--- src/rtl/flipflop_wr_pkg.sv ---
// Shared constants and helpers for the flipflop_wr write-enabled register.
package flipflop_wr_pkg;

    localparam int FLIPFLOP_WR_DEFAULT_N = 8;
    localparam int FLIPFLOP_WR_MAX_N     = 64;

    // All-zero reset value, sized to the widest legal register and sliced by the user.
    function automatic logic [FLIPFLOP_WR_MAX_N-1:0] zero_reset_val(input int n);
        logic [FLIPFLOP_WR_MAX_N-1:0] val;
        val = '0;
        if (n < 0) val = '0;
        return val;
    endfunction

endpackage

--- src/rtl/flipflop_wr.sv ---
// N-bit register with synchronous active-high reset and write enable.
// Define FLIPFLOP_WR_INIT_EN to power the register up holding RESET_VAL.
module flipflop_wr
    import flipflop_wr_pkg::*;
#(
    parameter int                             N         = FLIPFLOP_WR_DEFAULT_N,
    parameter logic [FLIPFLOP_WR_MAX_N-1:0]   RESET_VAL = zero_reset_val(FLIPFLOP_WR_DEFAULT_N)
) (
    input  logic         clk,
    input  logic         reset,
    input  logic [N-1:0] p_wr,
    input  logic         wr,
    output logic [N-1:0] q_wr
);

    // RESET_VAL is carried at full width so that bits beyond N can be rejected.
    if (N < 1 || N > FLIPFLOP_WR_MAX_N) begin : g_bad_n
        $error("flipflop_wr: N=%0d outside legal range 1..%0d", N, FLIPFLOP_WR_MAX_N);
    end else if (N < FLIPFLOP_WR_MAX_N) begin : g_chk_rv
        if ((RESET_VAL >> N) != '0) begin : g_bad_rv
            $error("flipflop_wr: RESET_VAL has set bits above bit %0d", N - 1);
        end
    end

    localparam logic [N-1:0] RESET_VAL_N = RESET_VAL[N-1:0];

`ifdef FLIPFLOP_WR_INIT_EN
    logic [N-1:0] q_reg = RESET_VAL_N;
`else
    logic [N-1:0] q_reg;
`endif

    always_ff @(posedge clk) begin
        if (reset) begin
            q_reg <= RESET_VAL_N;
        end else if (wr) begin
            q_reg <= p_wr;
        end
    end

    assign q_wr = q_reg;

endmodule

--- config.mk ---
export PLATFORM = ihp-sg13g2
export DESIGN_NAME = flipflop_wr
export DESIGN_NICKNAME = d
export VERILOG_FILES = /design/src/rtl/flipflop_wr_pkg.sv /design/src/rtl/flipflop_wr.sv
export SDC_FILE = /design/constraint.sdc
export NUM_CORES = 1
export LEC_CHECK = 0
export BUFFER_PORTS_ARGS = -buffer_cell sg13g2_buf_2
export CORE_AREA = 20 20 83 86
export CTS_BUF_LIST = sg13g2_buf_2 sg13g2_buf_4 sg13g2_buf_8
export DETAILED_ROUTE_END_ITERATION = 16
export DIE_AREA = 0 0 103 106
export GPL_ROUTABILITY_DRIVEN = 0
export GPL_TIMING_DRIVEN = 0
export PLACE_DENSITY = 0.36
export SLEW_MARGIN = 15
export SYNTH_ARGS = -nofsm -noshare
export SYNTH_HDL_FRONTEND = slang
export SYNTH_SLANG_ARGS = --single-unit
--- constraint.sdc ---
create_clock -name clk -period 1.2 [get_ports clk]
set_clock_uncertainty 0.1 [all_clocks]
set_input_delay 0.24 -clock clk [delete_from_list [all_inputs] [get_ports clk]]
set_output_delay 0.24 -clock clk [all_outputs]
set_load 0.05 [all_outputs]
--- ihp-sg13g2_excerpts/config.mk ---
# From ihp-sg13g2/config.mk (excerpt)
# The design's config.mk overrides what is set with ?=.
export DONT_USE_CELLS += \
sg13g2_lgcp_1 \
sg13g2_sighold \
sg13g2_slgcp_1 \
sg13g2_dfrbp_2
export MIN_ROUTING_LAYER    ?= Metal2
export MAX_ROUTING_LAYER    ?= Metal5
--- ihp-sg13g2_excerpts/tech.lef ---
# From ihp-sg13g2/lef/sg13g2_tech.lef (excerpt)
LAYER Metal1
  TYPE ROUTING ;
  DIRECTION HORIZONTAL ;
  PITCH 0.42 ;
  WIDTH 0.16 ;
END Metal1
LAYER Metal2
  TYPE ROUTING ;
  DIRECTION VERTICAL ;
  PITCH 0.48 ;
  WIDTH 0.20 ;
END Metal2
LAYER Metal3
  TYPE ROUTING ;
  DIRECTION HORIZONTAL ;
  PITCH 0.42 ;
  WIDTH 0.20 ;
END Metal3
LAYER Metal4
  TYPE ROUTING ;
  DIRECTION VERTICAL ;
  PITCH 0.48 ;
  WIDTH 0.20 ;
END Metal4
LAYER Metal5
  TYPE ROUTING ;
  DIRECTION HORIZONTAL ;
  PITCH 0.42 ;
  WIDTH 0.20 ;
END Metal5
# From ihp-sg13g2/lef/sg13g2_stdcell.lef (excerpt)
SITE CoreSite
  CLASS CORE ;
  SIZE 0.48 BY 3.78 ;
END CoreSite
--- ihp-sg13g2_excerpts/setRC.tcl ---
# From ihp-sg13g2/setRC.tcl (excerpt)
# kohm/um and pF/um, for estimates until the routed wires are extracted.
set_layer_rc -layer Metal2 -resistance 2.53519E-03 -capacitance 1.69121E-04
set_layer_rc -layer Metal3 -resistance 1.54329E-03 -capacitance 1.82832E-04
set_layer_rc -layer Metal4 -resistance 6.31424E-04 -capacitance 1.66454E-04
set_layer_rc -layer Metal5 -resistance 6.84051E-04 -capacitance 8.57431E-05
set_wire_rc -signal -resistance 2.07259E-03 -capacitance 1.73072E-04
set_wire_rc -clock -resistance 2.48603E-03 -capacitance 1.44812E-04
--- ihp-sg13g2_excerpts/cells.lib ---
/* Excerpt of the cell library that the flow read, with its values unchanged. Cells: for some kinds
   of gate, the type with the most total area after synthesis of run 1. It also covers part of the
   worst setup path after synthesis of run 1. Delay tables are given for some arcs of that path, cut
   to the rows and columns near its slews and loads. Other cells, attributes and tables are omitted.
   */
/* ihp-sg13g2/lib/sg13g2_stdcell_typ_1p20V_25C.lib */
library (sg13g2_stdcell_typ_1p20V_25C) {
  delay_model : table_lookup;
  capacitive_load_unit (1,pf);
  leakage_power_unit : "1pW";
  time_unit : "1ns";
  voltage_unit : "1V";
  input_threshold_pct_fall : 50;
  input_threshold_pct_rise : 50;
  nom_temperature : 25;
  nom_voltage : 1.2;
  output_threshold_pct_fall : 50;
  output_threshold_pct_rise : 50;
  slew_lower_threshold_pct_fall : 20;
  slew_lower_threshold_pct_rise : 20;
  slew_upper_threshold_pct_fall : 80;
  slew_upper_threshold_pct_rise : 80;
  operating_conditions (sg13g2_stdcell_typ_1p20V_25C) {
    process : 1;
    temperature : 25;
    voltage : 1.2;
  }
  lu_table_template (TIMING_DELAY_7x7ds1) {
    variable_1 : input_net_transition;
    variable_2 : total_output_net_capacitance;
  }
  cell (sg13g2_a21oi_1) {
    area : 9.072;
    cell_leakage_power : 114.477;
    pin (Y) {
      direction : "output";
      function : "!((A1*A2)+B1)";
      timing () {
        related_pin : "A2";
        timing_sense : negative_unate;
        timing_type : combinational;
        cell_rise (TIMING_DELAY_7x7ds1) {
          index_1 ("0.0186, 0.0966, 0.174");
          index_2 ("0.001, 0.0234");
          values ( \
            "0.0549455, 0.186451", \
            "0.0831245, 0.219637", \
            "0.100136, 0.247476" \
          );
        }
      }
    }
    pin (A1) {
      direction : "input";
      capacitance : 0.00301392;
      rise_capacitance : 0.00298592;
      fall_capacitance : 0.00304192;
    }
    pin (A2) {
      direction : "input";
      capacitance : 0.00304949;
      rise_capacitance : 0.00309582;
      fall_capacitance : 0.00300316;
    }
    pin (B1) {
      direction : "input";
      capacitance : 0.00287829;
      rise_capacitance : 0.0029488;
      fall_capacitance : 0.00280779;
    }
  }
  cell (sg13g2_dfrbpq_1) {
    area : 48.9888;
    cell_leakage_power : 510.516;
    pin (Q) {
      direction : "output";
      function : "IQ";
      timing () {
        related_pin : "CLK";
        timing_sense : non_unate;
        timing_type : rising_edge;
        cell_rise (TIMING_DELAY_7x7ds1) {
          index_1 ("0.0186, 0.0966");
          index_2 ("0.039, 0.0648");
          values ( \
            "0.264872, 0.336742", \
            "0.303134, 0.374646" \
          );
        }
      }
    }
    pin (CLK) {
      direction : "input";
      capacitance : 0.00276968;
      rise_capacitance : 0.00296935;
      fall_capacitance : 0.00253673;
    }
    pin (D) {
      direction : "input";
      capacitance : 0.00141962;
      rise_capacitance : 0.00140953;
      fall_capacitance : 0.00142972;
    }
    pin (RESET_B) {
      direction : "input";
      capacitance : 0.00508666;
      rise_capacitance : 0.00509659;
      fall_capacitance : 0.00507838;
    }
    ff (IQ,IQN) {
      clear : "RESET_B'";
      clocked_on : "CLK";
      next_state : "D";
    }
  }
  cell (sg13g2_nand2b_1) {
    area : 9.072;
    cell_leakage_power : 128.618;
    pin (Y) {
      direction : "output";
      function : "!(!A_N*B)";
      timing () {
        related_pin : "B";
        timing_sense : negative_unate;
        timing_type : combinational;
        cell_fall (TIMING_DELAY_7x7ds1) {
          index_1 ("0.174, 0.3294");
          index_2 ("0.001, 0.0234");
          values ( \
            "0.0754259, 0.198831", \
            "0.0940075, 0.24977" \
          );
        }
      }
    }
    pin (A_N) {
      direction : "input";
      capacitance : 0.00224218;
      rise_capacitance : 0.0022721;
      fall_capacitance : 0.00221226;
    }
    pin (B) {
      direction : "input";
      capacitance : 0.00302537;
      rise_capacitance : 0.00314371;
      fall_capacitance : 0.00290704;
    }
  }
}
After elaboration in Yosys (flattened, before gate mapping). Index checks and enable logic that the tools add are counted.

Memory bits (writable): 0. Memories kept: 0. Flip-flop bits (word level): 8. Bits of input ports: 11. Latch bits: 0. ROM bits: 0. Output and inout bits: 8. Logic and storage cells: 1.

$add $sub $neg: 0. Reduce and logical (&&, ||, !) cells: 0. Eq/ne operators: 0. Bitwise operators: 0. Muxes and demuxes: 0. $lt $le $gt $ge: 0. $mul: 0. Divide/modulo/power cells: 0. Shifts and indexed selects: 0.

Longest topological paths before layout. Gate-level depths: netlist of run 1.

Word-level depth: 0. Depth in mapped cells: 3.

Worst setup path after synthesis of run 1. Ideal clock, no wire load.

Kind: register to register. Start point: register q_wr[0] (netlist name). End point: register q_reg[0] (netlist: q_wr[0]). Data arrival time: 0.459 ns. Setup time: 0.123 ns. Data required time: 0.977 ns. Path slack: 0.518 ns. Stages on the path, launching flop included: 3. Cell sequence: dfrbpq_1 > nand2b_1 > a21oi_1.

RTL lines: to (signal assigned) (line flipflop_wr.sv:37) `q_reg <= p_wr;`; to (decl) (line flipflop_wr.sv:30) `logic [N-1:0] q_reg;`.

Worst setup path after layout of run 1.
Start point: register q_reg[1] (netlist: q_wr[1]). End point: output q_wr[1].

RTL lines: to (decl) (line flipflop_wr.sv:13) `output logic [N-1:0] q_wr`.

No word-level cell between the ends.

The excerpt's cells in the synthesized netlist of run 1.
Instances and area: dfrbpq_1 (number 8, area 391.9 µm²); a21oi_1 (number 8, area 72.6 µm²); nand2b_1 (number 8, area 72.6 µm²); other types (3) (number 10, area 88.9 µm²); total (number 34, area 626.0 µm²).

Cell delays on the worst setup path before layout of run 1. Ideal clock, no wire load.

Kind: register to register. Launch clock arrival: 0.0000 ns.

Arc by arc: dfrbpq_1 (arc CLK -> Q, edges rise -> rise, input slew 0.0000 ns, load capacitance 0.0531 pF, arc delay 0.2952 ns, arrival at the output 0.2952 ns); nand2b_1 (arc B -> Y, edges rise -> fall, input slew 0.2223 ns, load capacitance 0.0030 pF, arc delay 0.0931 ns, arrival at the output 0.3883 ns); a21oi_1 (arc A2 -> Y, edges fall -> rise, input slew 0.0556 ns, load capacitance 0.0014 pF, arc delay 0.0708 ns, arrival at the output 0.4591 ns).

Data arrival time: 0.4591 ns. Data required time: 0.9771 ns. Path slack: 0.5180 ns.

==> results_dict.tcl, run 1 <==
set metrics [dict create \
    status "complete, no violations" \
    syn_inst 34 \
    slowest_stage "dfrbpq_1" \
    cts_setup_buffers 0 \
    ys_ff_latch 8 \
    max_slew.worst_pin.slew_ns 0.1515 \
    p_seq_share_pct 68.0 \
    clkTransAtPathRegs_ns 0.05 \
    p_leak_nw 181.2 \
    synth_ff_type "dfrbpq_1" \
    multi_input_area_um2 203.2 \
    crit_arrival_ns 0.50 \
    min_period_over_period_pct 69.73 \
    total_power_mw 0.5571 \
    rows 16 \
    rrSetupSlack_ns 0.65 \
    coreArea_um2 3774 \
    critical_path.top_delay_family "flip-flops" \
    dieWidth_um 103 \
    grt_use_total_pct 2.061 \
    grt_pass1_vias 363 \
    io_pins 19 \
    root_buffer "buf_2" \
    via_per_inst 4.762 \
    avgSynthCellArea_um2 18.41 \
    antenna_found_initial 0 \
    clkLatencyLatePin_ns 0.15 \
    cp-end-kind "output port" \
    clkPwrFrac_pct 19.4 \
    cp-start-kind "flop" \
    cp_slowest_stage_delay_ns 0.20 \
    path_cells "buf_2" \
    min_from "p_wr[5]" \
    worst_hold_slack_ns 0.1508 \
    first_pass_iters 2 \
    port_buffers 18 \
    ys_seq_area_share_pct 62.61 \
    busiest_layer "Metal3" \
    nets 76 \
    grt_setup_unrepaired "no" \
    final_antenna_net_count 0 \
    use_metal3_pct 4.740 \
    comb_power_share_pct 12.6 \
    drtIter0Drc 22 \
    wl_per_cell_um 21.89 \
    clk_path_buf_depth 2 \
    grt_util_metal4_pct 0 \
    start_util_pct 16.59 \
    whs_path_depth 3 \
    dp_hpwl_um 1123 \
    numCtsBuffers 3 \
    p_sw_mw 0.1052 \
    nFillCells 281 \
    crit_buf_inv 1 \
    antenna_cells 0 \
    finalCriticalPeriod_ns 0.8367 \
    stdcell_area_um2 874.5 \
    r2r_start "q_wr[2]" \
    ctsResizeCount 0 \
    pre_cts_ws_ns 0.2179 \
    hold_violations 0 \
    htreeDepth 1 \
    dieHeight_um 106 \
    critPathKind "flop to output port" \
    maxSlewHeadroom_pct 93.96 \
    use_metal2_pct 3.218 \
    regArea_um2 391.9 \
    path_max_fanout 2 \
    tap_cells 0 \
    p_int_mw 0.4517 \
    rr_worst_depth 2 \
    cts_tree "done" \
    holdPathEnd "q_wr[5]" \
    required_ns 0.86 \
    area_delta_synth_final_pct 39.71 \
    setup_viol 0 \
    placed_cell_area_um2 847.3 \
    drc_errors 0 \
    drv_slew 0 \
    yosysUniqueCellTypes 6 \
    grt_max_degree 9 \
    largest_register_ff_count 8 \
    grt_pass1_wl_um 2181 \
    vias 300 \
    overflow 0 \
    p_per_area_nw_per_um2 637.0 \
    synth_area_um2 626.0 \
    cts.hold.buffers_added 0 \
    timing.rr.end "q_wr[2]" \
    hold_path.class "primary input to flop" \
    yosys-top-cells-count "a21oi_1, dfrbpq_1, nand2_1, nand2b_1" \
    clock_sinks 8 \
    wl_um 1379 \
    switching_share_pct 18.88 \
    synth_top_area_share_pct 62.61 \
    ys_warn_count 1 \
    maxCapViolations 0 \
    irDropWorstVdd_v 0.001289 \
    yosys-top-cells-area "dfrbpq_1, a21oi_1, nand2b_1, nand2_1, buf_8" \
    max_freq_mhz 1195 \
    setup_slack_ns 0.3633 \
    synth.largest_area_cell "dfrbpq_1" \
    drive_gt1_share_pct 34.92 \
    drv_fanout 0 \
    die_area_um2 10920 \
    fin_setup_tns_ns 0 \
]
[how the worst max path moves through the flow]
stage,start,endpoint,slack (ns),depth (start not counted)
after floorplan,q_wr[0],q_wr[0],0.52,2
after global placement,wr,q_wr[4],0.38,4
after detailed placement,wr,q_wr[6],0.22,5
after CTS,q_wr[7],q_wr[7],0.35,1
after global routing,q_wr[4],q_wr[4],0.32,1
final,q_wr[1],q_wr[1],0.36,1
[area by class of cell]
| cell class | count | share of cell area [%] |
|---|---|---|
| sequential | 8 | 44.81 |
| multi-input combinational | 24 | 23.24 |
| timing repair buffer | 19 | 19.50 |
| tie | 8 | 6.639 |
| clock buffer | 3 | 3.112 |
| buffer | 1 | 2.697 |
[cells by family after synthesis]
family / Yosys count / synth area share (%)
other cells: 1 / 1.159
flops: 8 / 62.61
buf+inv: 1 / 3.768
compound gates: 8 / 11.59
simple gates: 16 / 20.87
[worst register-to-register path, delay by kind of cell (launching register included)]
family / cells / stage delay, ns
flip-flops: 1 / 0.19
AO/OA/AOI/OAI: 1 / 0.07
AND/OR/NAND/NOR: 1 / 0.06
[placed cells by master, fill, tap and decap left out, drive strengths merged]
| cell | Yosys | final |
|---|---|---|
| buf | 1 | 23 |
| nand2 | 8 | 8 |
| nand2b | 8 | 8 |
| a21oi | 8 | 8 |
| dfrbpq | 8 | 8 |
| tiehi | 1 | 8 |
[power by group through the flow]
stage | sequential, mW | clock [mW] | combinational (mW)
2_1_floorplan | 0.406 | 0 | 0.0193
3_3_place_gp | 0.384 | 0 | 0.0703
3_5_place_dp | 0.384 | 0 | 0.0706
4_1_cts | 0.379 | 0.112 | 0.0708
5_1_grt | 0.379 | 0.124 | 0.0761
6_report | 0.379 | 0.108 | 0.0701
[routing by layer]
metal | share of wire, % | wire length (um) | up-vias
Metal4 | 0 | 0 | 0
Metal5 | 0 | 0 | -
Metal1 | - | - | 167
Metal3 | 65 | 896 | 0
Metal2 | 35 | 483 | 133
[per-stage QoR]
step	cells	utilization, %
after floorplan	41	-
after global placement	59	22.26
after detailed placement	60	22.45
after CTS	63	23.17
after global routing	63	23.17
final	63	23.17
Note: power is estimated with default switching activity, not from simulation.
==> inputs of run 2 (changes only) <==
--- a/config.mk
+++ b/config.mk
@@ -5,6 +5,7 @@
 export SDC_FILE = /design/constraint.sdc
 export NUM_CORES = 1
 export LEC_CHECK = 0
+export ABC_AREA = 1
 export BUFFER_PORTS_ARGS = -buffer_cell sg13g2_buf_2
 export CORE_AREA = 20 20 83 86
 export CTS_BUF_LIST = sg13g2_buf_2 sg13g2_buf_4 sg13g2_buf_8
@@ -12,7 +13,7 @@
 export DIE_AREA = 0 0 103 106
 export GPL_ROUTABILITY_DRIVEN = 0
 export GPL_TIMING_DRIVEN = 0
-export PLACE_DENSITY = 0.36
+export PLACE_DENSITY = 0.43
 export SLEW_MARGIN = 15
 export SYNTH_ARGS = -nofsm -noshare
 export SYNTH_HDL_FRONTEND = slang
==> constraint.sdc (replaced) <==
create_clock -name clk -period 0.8 [get_ports clk]
set_clock_uncertainty 0.1 [all_clocks]
set_input_delay 0.16 -clock clk [delete_from_list [all_inputs] [get_ports clk]]
set_output_delay 0.16 -clock clk [all_outputs]
set_load 0.05 [all_outputs]
==> run 2 against run 1 <==
Against the previous run: synthesized cell count is 76% higher; core utilization rose by 6.6 points; non-clock buffer count fell by 1; worst setup slack lost 0.31 ns; largest power group unchanged; global-route usage is 0.11 points higher; clock power rose by 50%; highest routed layer unchanged; power up 64%; register-to-register slack worse by 0.42 ns; synthesized area up 40%.
==> results_dict.tcl, run 2 <==
set metrics [dict create \
    avgSynthCellArea_um2 14.64 \
    maxSlewHeadroom_pct 87.00 \
    numCtsBuffers 3 \
    drv_slew 0 \
    vias 336 \
    synth.largest_area_cell "dfrbpq_1" \
    nets 101 \
    multi_input_area_um2 304.8 \
    p_sw_mw 0.1914 \
    slowest_stage "dfrbpq_1" \
    finalCriticalPeriod_ns 0.7511 \
    synth_area_um2 878.2 \
    p_leak_nw 166.5 \
    rows 16 \
    r2r_start "q_wr[1]" \
    clk_path_buf_depth 2 \
    via_per_inst 3.818 \
    io_pins 19 \
    whs_path_depth 4 \
    hold_path.class "primary input to flop" \
    max_slew.worst_pin.slew_ns 0.3259 \
    final_antenna_net_count 0 \
    clock_sinks 8 \
    dp_hpwl_um 1259 \
    status "complete, no violations" \
    hold_violations 0 \
    critical_path.top_delay_family "flip-flops" \
    clkTransAtPathRegs_ns 0.05 \
    yosys-top-cells-area "dfrbpq_1, nand2_1, nor2b_2, inv_1, nand2_2" \
    p_per_area_nw_per_um2 811.2 \
    port_buffers 17 \
    p_int_mw 0.7194 \
    setup_viol 0 \
    regArea_um2 391.9 \
    clkLatencyLatePin_ns 0.15 \
    dieHeight_um 106 \
    drv_fanout 0 \
    cts_tree "done" \
    coreArea_um2 3774 \
    synthMuxAreaShare_pct 0 \
    path_max_fanout 2 \
    irDropWorstVdd_v 0.003235 \
    start_util_pct 23.27 \
    nFillCells 282 \
    root_buffer "buf_2" \
    dieWidth_um 103 \
    synth_top_area_share_pct 44.63 \
    wl_per_cell_um 17.18 \
    mostFrequentLayoutCells "buf_2, inv_1, nand2_1" \
    synth_compound_area_share_pct 0 \
    clkPwrFrac_pct 17.7 \
    drc_errors 0 \
    critPathKind "flop to output port" \
    rrSetupSlack_ns 0.23 \
    cp_slowest_stage_delay_ns 0.19 \
    required_ns 0.54 \
    largest_register_ff_count 8 \
    ys_seq_area_share_pct 44.63 \
    min_period_over_period_pct 93.88 \
    ys_ff_latch 8 \
    htreeDepth 1 \
    grt_pass1_vias 400 \
    antenna_found_initial 0 \
    maxCapViolations 0 \
    p_seq_share_pct 63.1 \
    rr_worst_depth 3 \
    grt_use_total_pct 2.167 \
    timing.rr.end "q_wr[1]" \
    path_cells "buf_2" \
    grt_setup_unrepaired "no" \
    wl_um 1512 \
    cp-end-kind "output port" \
    grt_max_degree 9 \
    synth_xor_area_share_pct 0 \
    first_pass_iters 2 \
    antenna_cells 0 \
    final_common_cell "buf_2" \
    yosysUniqueCellTypes 9 \
    setup_slack_ns 0.04893 \
    syn_inst 60 \
    stdcell_count 88 \
    worst_hold_slack_ns 0.09762 \
    max_freq_mhz 1331 \
    placed_cell_area_um2 1090 \
    yosys-top-cells-count "inv_1, nand2_1, dfrbpq_1, nand2_2, nor2b_2" \
    ys_warn_count 1 \
    switching_share_pct 21.01 \
    min_from "wr" \
    stdcell_area_um2 1123 \
    crit_arrival_ns 0.49 \
    synth_comb_area_leader "simple AND/OR/NAND/NOR gates" \
    die_area_um2 10920 \
    tap_cells 0 \
    grt_pass1_wl_um 2332 \
    cts_setup_buffers 0 \
    drtIter0Drc 7 \
    overflow 0 \
    cp-start-kind "flop" \
    comb_power_share_pct 19.2 \
    holdPathEnd "q_wr[0]" \
    yosys.area_share.simple_pct 34.71 \
    fin_setup_tns_ns 0 \
    pre_cts_ws_ns -0.1230 \
    drive_gt1_share_pct 44.32 \
    synth_ff_type "dfrbpq_1" \
    area_delta_synth_final_pct 27.89 \
    crit_buf_inv 1 \
    post-place-cells 85 \
]
[run 2: repair_timing]
item	4_1_cts	5_1_grt
endpoints found under the setup margin	0	1
hold buffers	0	0
gates resized for setup	0	1
[run 2: final cells by class]
cell class | count | area share, %
Sequential cell | 8 | 34.90
Multi-Input combinational cell | 32 | 27.14
Timing Repair Buffer | 18 | 14.86
Inverter | 18 | 11.47
Tie cell | 8 | 5.170
Buffer | 1 | 4.039
Clock buffer | 3 | 2.423
[run 2: cell families after synthesis]
family	count (synthesis)
other cells	1
buf+inv	19
simple gates	32
flops	8
[run 2: worst max path at each step]
stage / from / endpoint / slack, ns / cells past startpoint
after floorplan: q_wr[0] / q_wr[0] / 0.09 / 3
after global placement: reset / q_wr[3] / 0.14 / 4
after detailed placement: wr / q_wr[2] / -0.12 / 5
after CTS: q_wr[5] / q_wr[5] / 0.03 / 1
after global routing: q_wr[1] / q_wr[1] / 0.005 / 1
final: q_wr[1] / q_wr[1] / 0.05 / 1
[run 2: per-layer routing]
| metal | vias to the layer above | wire length, um | share of wire, % | GRT usage, % |
|---|---|---|---|---|
| Metal2 | 118 | 861 | 57 | 5.103 |
| Metal1 | 218 | - | - | - |
| Metal5 | - | 0 | 0 | 0 |
| Metal3 | 0 | 650 | 43 | 3.752 |
| Metal4 | 0 | 0 | 0 | 0 |
[run 2: metrics by stage]
step	util (%)	power [mW]
after floorplan	-	0.7104
after global placement	28.70	0.7565
after detailed placement	28.89	0.7590
after CTS	29.62	0.9274
after global routing	29.76	0.9535
final	29.76	0.9110
[run 2: power groups by stage]
stage | registers [mW] | logic (mW) | clock network (mW)
4_1_cts | 0.574 | 0.178 | 0.176
6_report | 0.574 | 0.175 | 0.162
3_5_place_dp | 0.582 | 0.177 | 0
3_3_place_gp | 0.582 | 0.174 | 0
2_1_floorplan | 0.625 | 0.0855 | 0
5_1_grt | 0.575 | 0.190 | 0.188
==> inputs of run 3 (changes only) <==
--- a/config.mk
+++ b/config.mk
@@ -6,14 +6,13 @@
 export NUM_CORES = 1
 export LEC_CHECK = 0
 export ABC_AREA = 1
-export BUFFER_PORTS_ARGS = -buffer_cell sg13g2_buf_2
+export BUFFER_PORTS_ARGS = -buffer_cell sg13g2_buf_4
 export CORE_AREA = 20 20 83 86
 export CTS_BUF_LIST = sg13g2_buf_2 sg13g2_buf_4 sg13g2_buf_8
 export DETAILED_ROUTE_END_ITERATION = 16
 export DIE_AREA = 0 0 103 106
 export GPL_ROUTABILITY_DRIVEN = 0
 export GPL_TIMING_DRIVEN = 0
-export PLACE_DENSITY = 0.43
 export SLEW_MARGIN = 15
 export SYNTH_ARGS = -nofsm -noshare
 export SYNTH_HDL_FRONTEND = slang
==> run 3 against run 2 <==
Against the previous run: sequential share of layout area down 2.6 points; worst setup slack better by 0.0080 ns; sequential cell count unchanged; core utilization up 2.4 points; clock power down 4%; critical path depth unchanged; cell count unchanged; global-route usage up 0.15 points.
==> results_dict.tcl, run 3 (synthesis results as in run 2) <==
set metrics [dict create \
    port_buffers 17 \
    vias 356 \
    critPathKind "flop to output port" \
    stdcell_count 88 \
    status "complete, no violations" \
    slowest_stage "dfrbpq_1" \
    max_freq_mhz 1346 \
    wl_um 1586 \
    clkLatencyLatePin_ns 0.15 \
    maxCapViolations 0 \
    drv_slew 0 \
    die_area_um2 10920 \
    finalCriticalPeriod_ns 0.7431 \
    drc_errors 0 \
    io_pins 19 \
    p_per_area_nw_per_um2 765.5 \
    drive_gt1_share_pct 45.45 \
    p_leak_nw 164.8 \
    largest_register_ff_count 8 \
    dieWidth_um 103 \
    cts_setup_buffers 0 \
    post-place-cells 85 \
    coreArea_um2 3774 \
    rows 16 \
    placed_cell_area_um2 1183 \
    cts.hold.buffers_added 0 \
    nets 101 \
    wl_per_cell_um 18.02 \
    hold_path.class "primary input to flop" \
    total_power_mw 0.9278 \
    grt_use_total_pct 2.322 \
    final_antenna_net_count 0 \
    setup_viol 0 \
    drv_fanout 0 \
    cp-end-kind "output port" \
    clk_path_buf_depth 2 \
    root_buffer "buf_2" \
    numCtsBuffers 3 \
    hold_violations 0 \
    antenna_cells 0 \
    grt_max_degree 9 \
    drtIter0Drc 22 \
    maxSlewHeadroom_pct 93.32 \
    tap_cells 0 \
    overflow 0 \
    htreeDepth 1 \
    cp-start-kind "flop" \
    dieHeight_um 106 \
    required_ns 0.54 \
    clock_sinks 8 \
    stdcell_area_um2 1212 \
    antenna_found_initial 0 \
    worst_hold_slack_ns 0.09803 \
    critical_path.top_delay_family "flip-flops" \
    grt_pass1_vias 415 \
    grt_setup_unrepaired "no" \
    cp_slowest_stage_delay_ns 0.20 \
    path_max_fanout 2 \
    area_delta_synth_final_pct 38.02 \
    path_cells "buf_4" \
    first_pass_iters 3 \
    min_period_over_period_pct 92.88 \
    mostFrequentLayoutCells "buf_4, inv_1, nand2_1" \
    start_util_pct 23.27 \
    final_common_cell "buf_4" \
    crit_buf_inv 1 \
    dp_hpwl_um 1303 \
    clkTransAtPathRegs_ns 0.05 \
    crit_arrival_ns 0.48 \
    fin_util_pct 32.12 \
    max_slew.worst_pin.slew_ns 0.1676 \
    cts_tree "done" \
    via_per_inst 4.045 \
    grt_pass1_wl_um 2642 \
    irDropWorstVdd_v 0.005322 \
]
==> run 3: cell count changes in the layout (fill, tap and decap cells not counted) <==
cell,change
buf_1,-1
buf_2,-15
buf_4,+16
==> run 3: cell type report <==
type	instances	area, um^2
fill	275	2562
timing repair buffer	18	255.8
multi-input combinational	32	304.8
clock buffer	3	27.22
buffer	1	45.36
tie	8	58.06
sequential	8	391.9
inverter	18	128.8
==> run 3: stage by stage <==
step           setup TNS [ns]  worst slack, ns
2_1_floorplan               0          0.08654
3_3_place_gp                0           0.1625
3_5_place_dp          -0.9343          -0.1363
4_1_cts                     0          0.02785
5_1_grt                     0          0.01884
6_report                    0          0.05692
==> run 3: worst min-delay path, cell delays in order <==
cell	delay, ns
buf_16	0.05
nand2_1	0.04
nand2_1	0.04
nor2b_2	0.03
==> run 3: what timing repair did <==
item	4_1_cts	5_1_grt
endpoints found under the setup margin	0	1
hold endpoints to repair	0	0
gates resized for setup	0	1
==> run 3: layer usage <==
layer	track usage [%]	routed length, um
Metal5	0	0
Metal4	0	11
Metal3	3.423	661
Metal2	6.299	913
==> run 3: worst paths after layout <==
path | start | end | slack (ns) | cells after the start
hold reg to reg | q_wr[4] | q_wr[4] | 0.28 | 3
hold / removal | wr | q_wr[7] | 0.1 | 4
setup reg to reg | q_wr[5] | q_wr[5] | 0.23 | 3
setup / recovery | q_wr[2] | q_wr[2] | 0.06 | 1
==> run 3: where the power goes <==
part / internal (mW) / switching (mW) / total, mW
clock: 0.0740 / 0.0819 / 0.156
combinational: 0.0965 / 0.0986 / 0.195
sequential: 0.568 / 0.00856 / 0.577
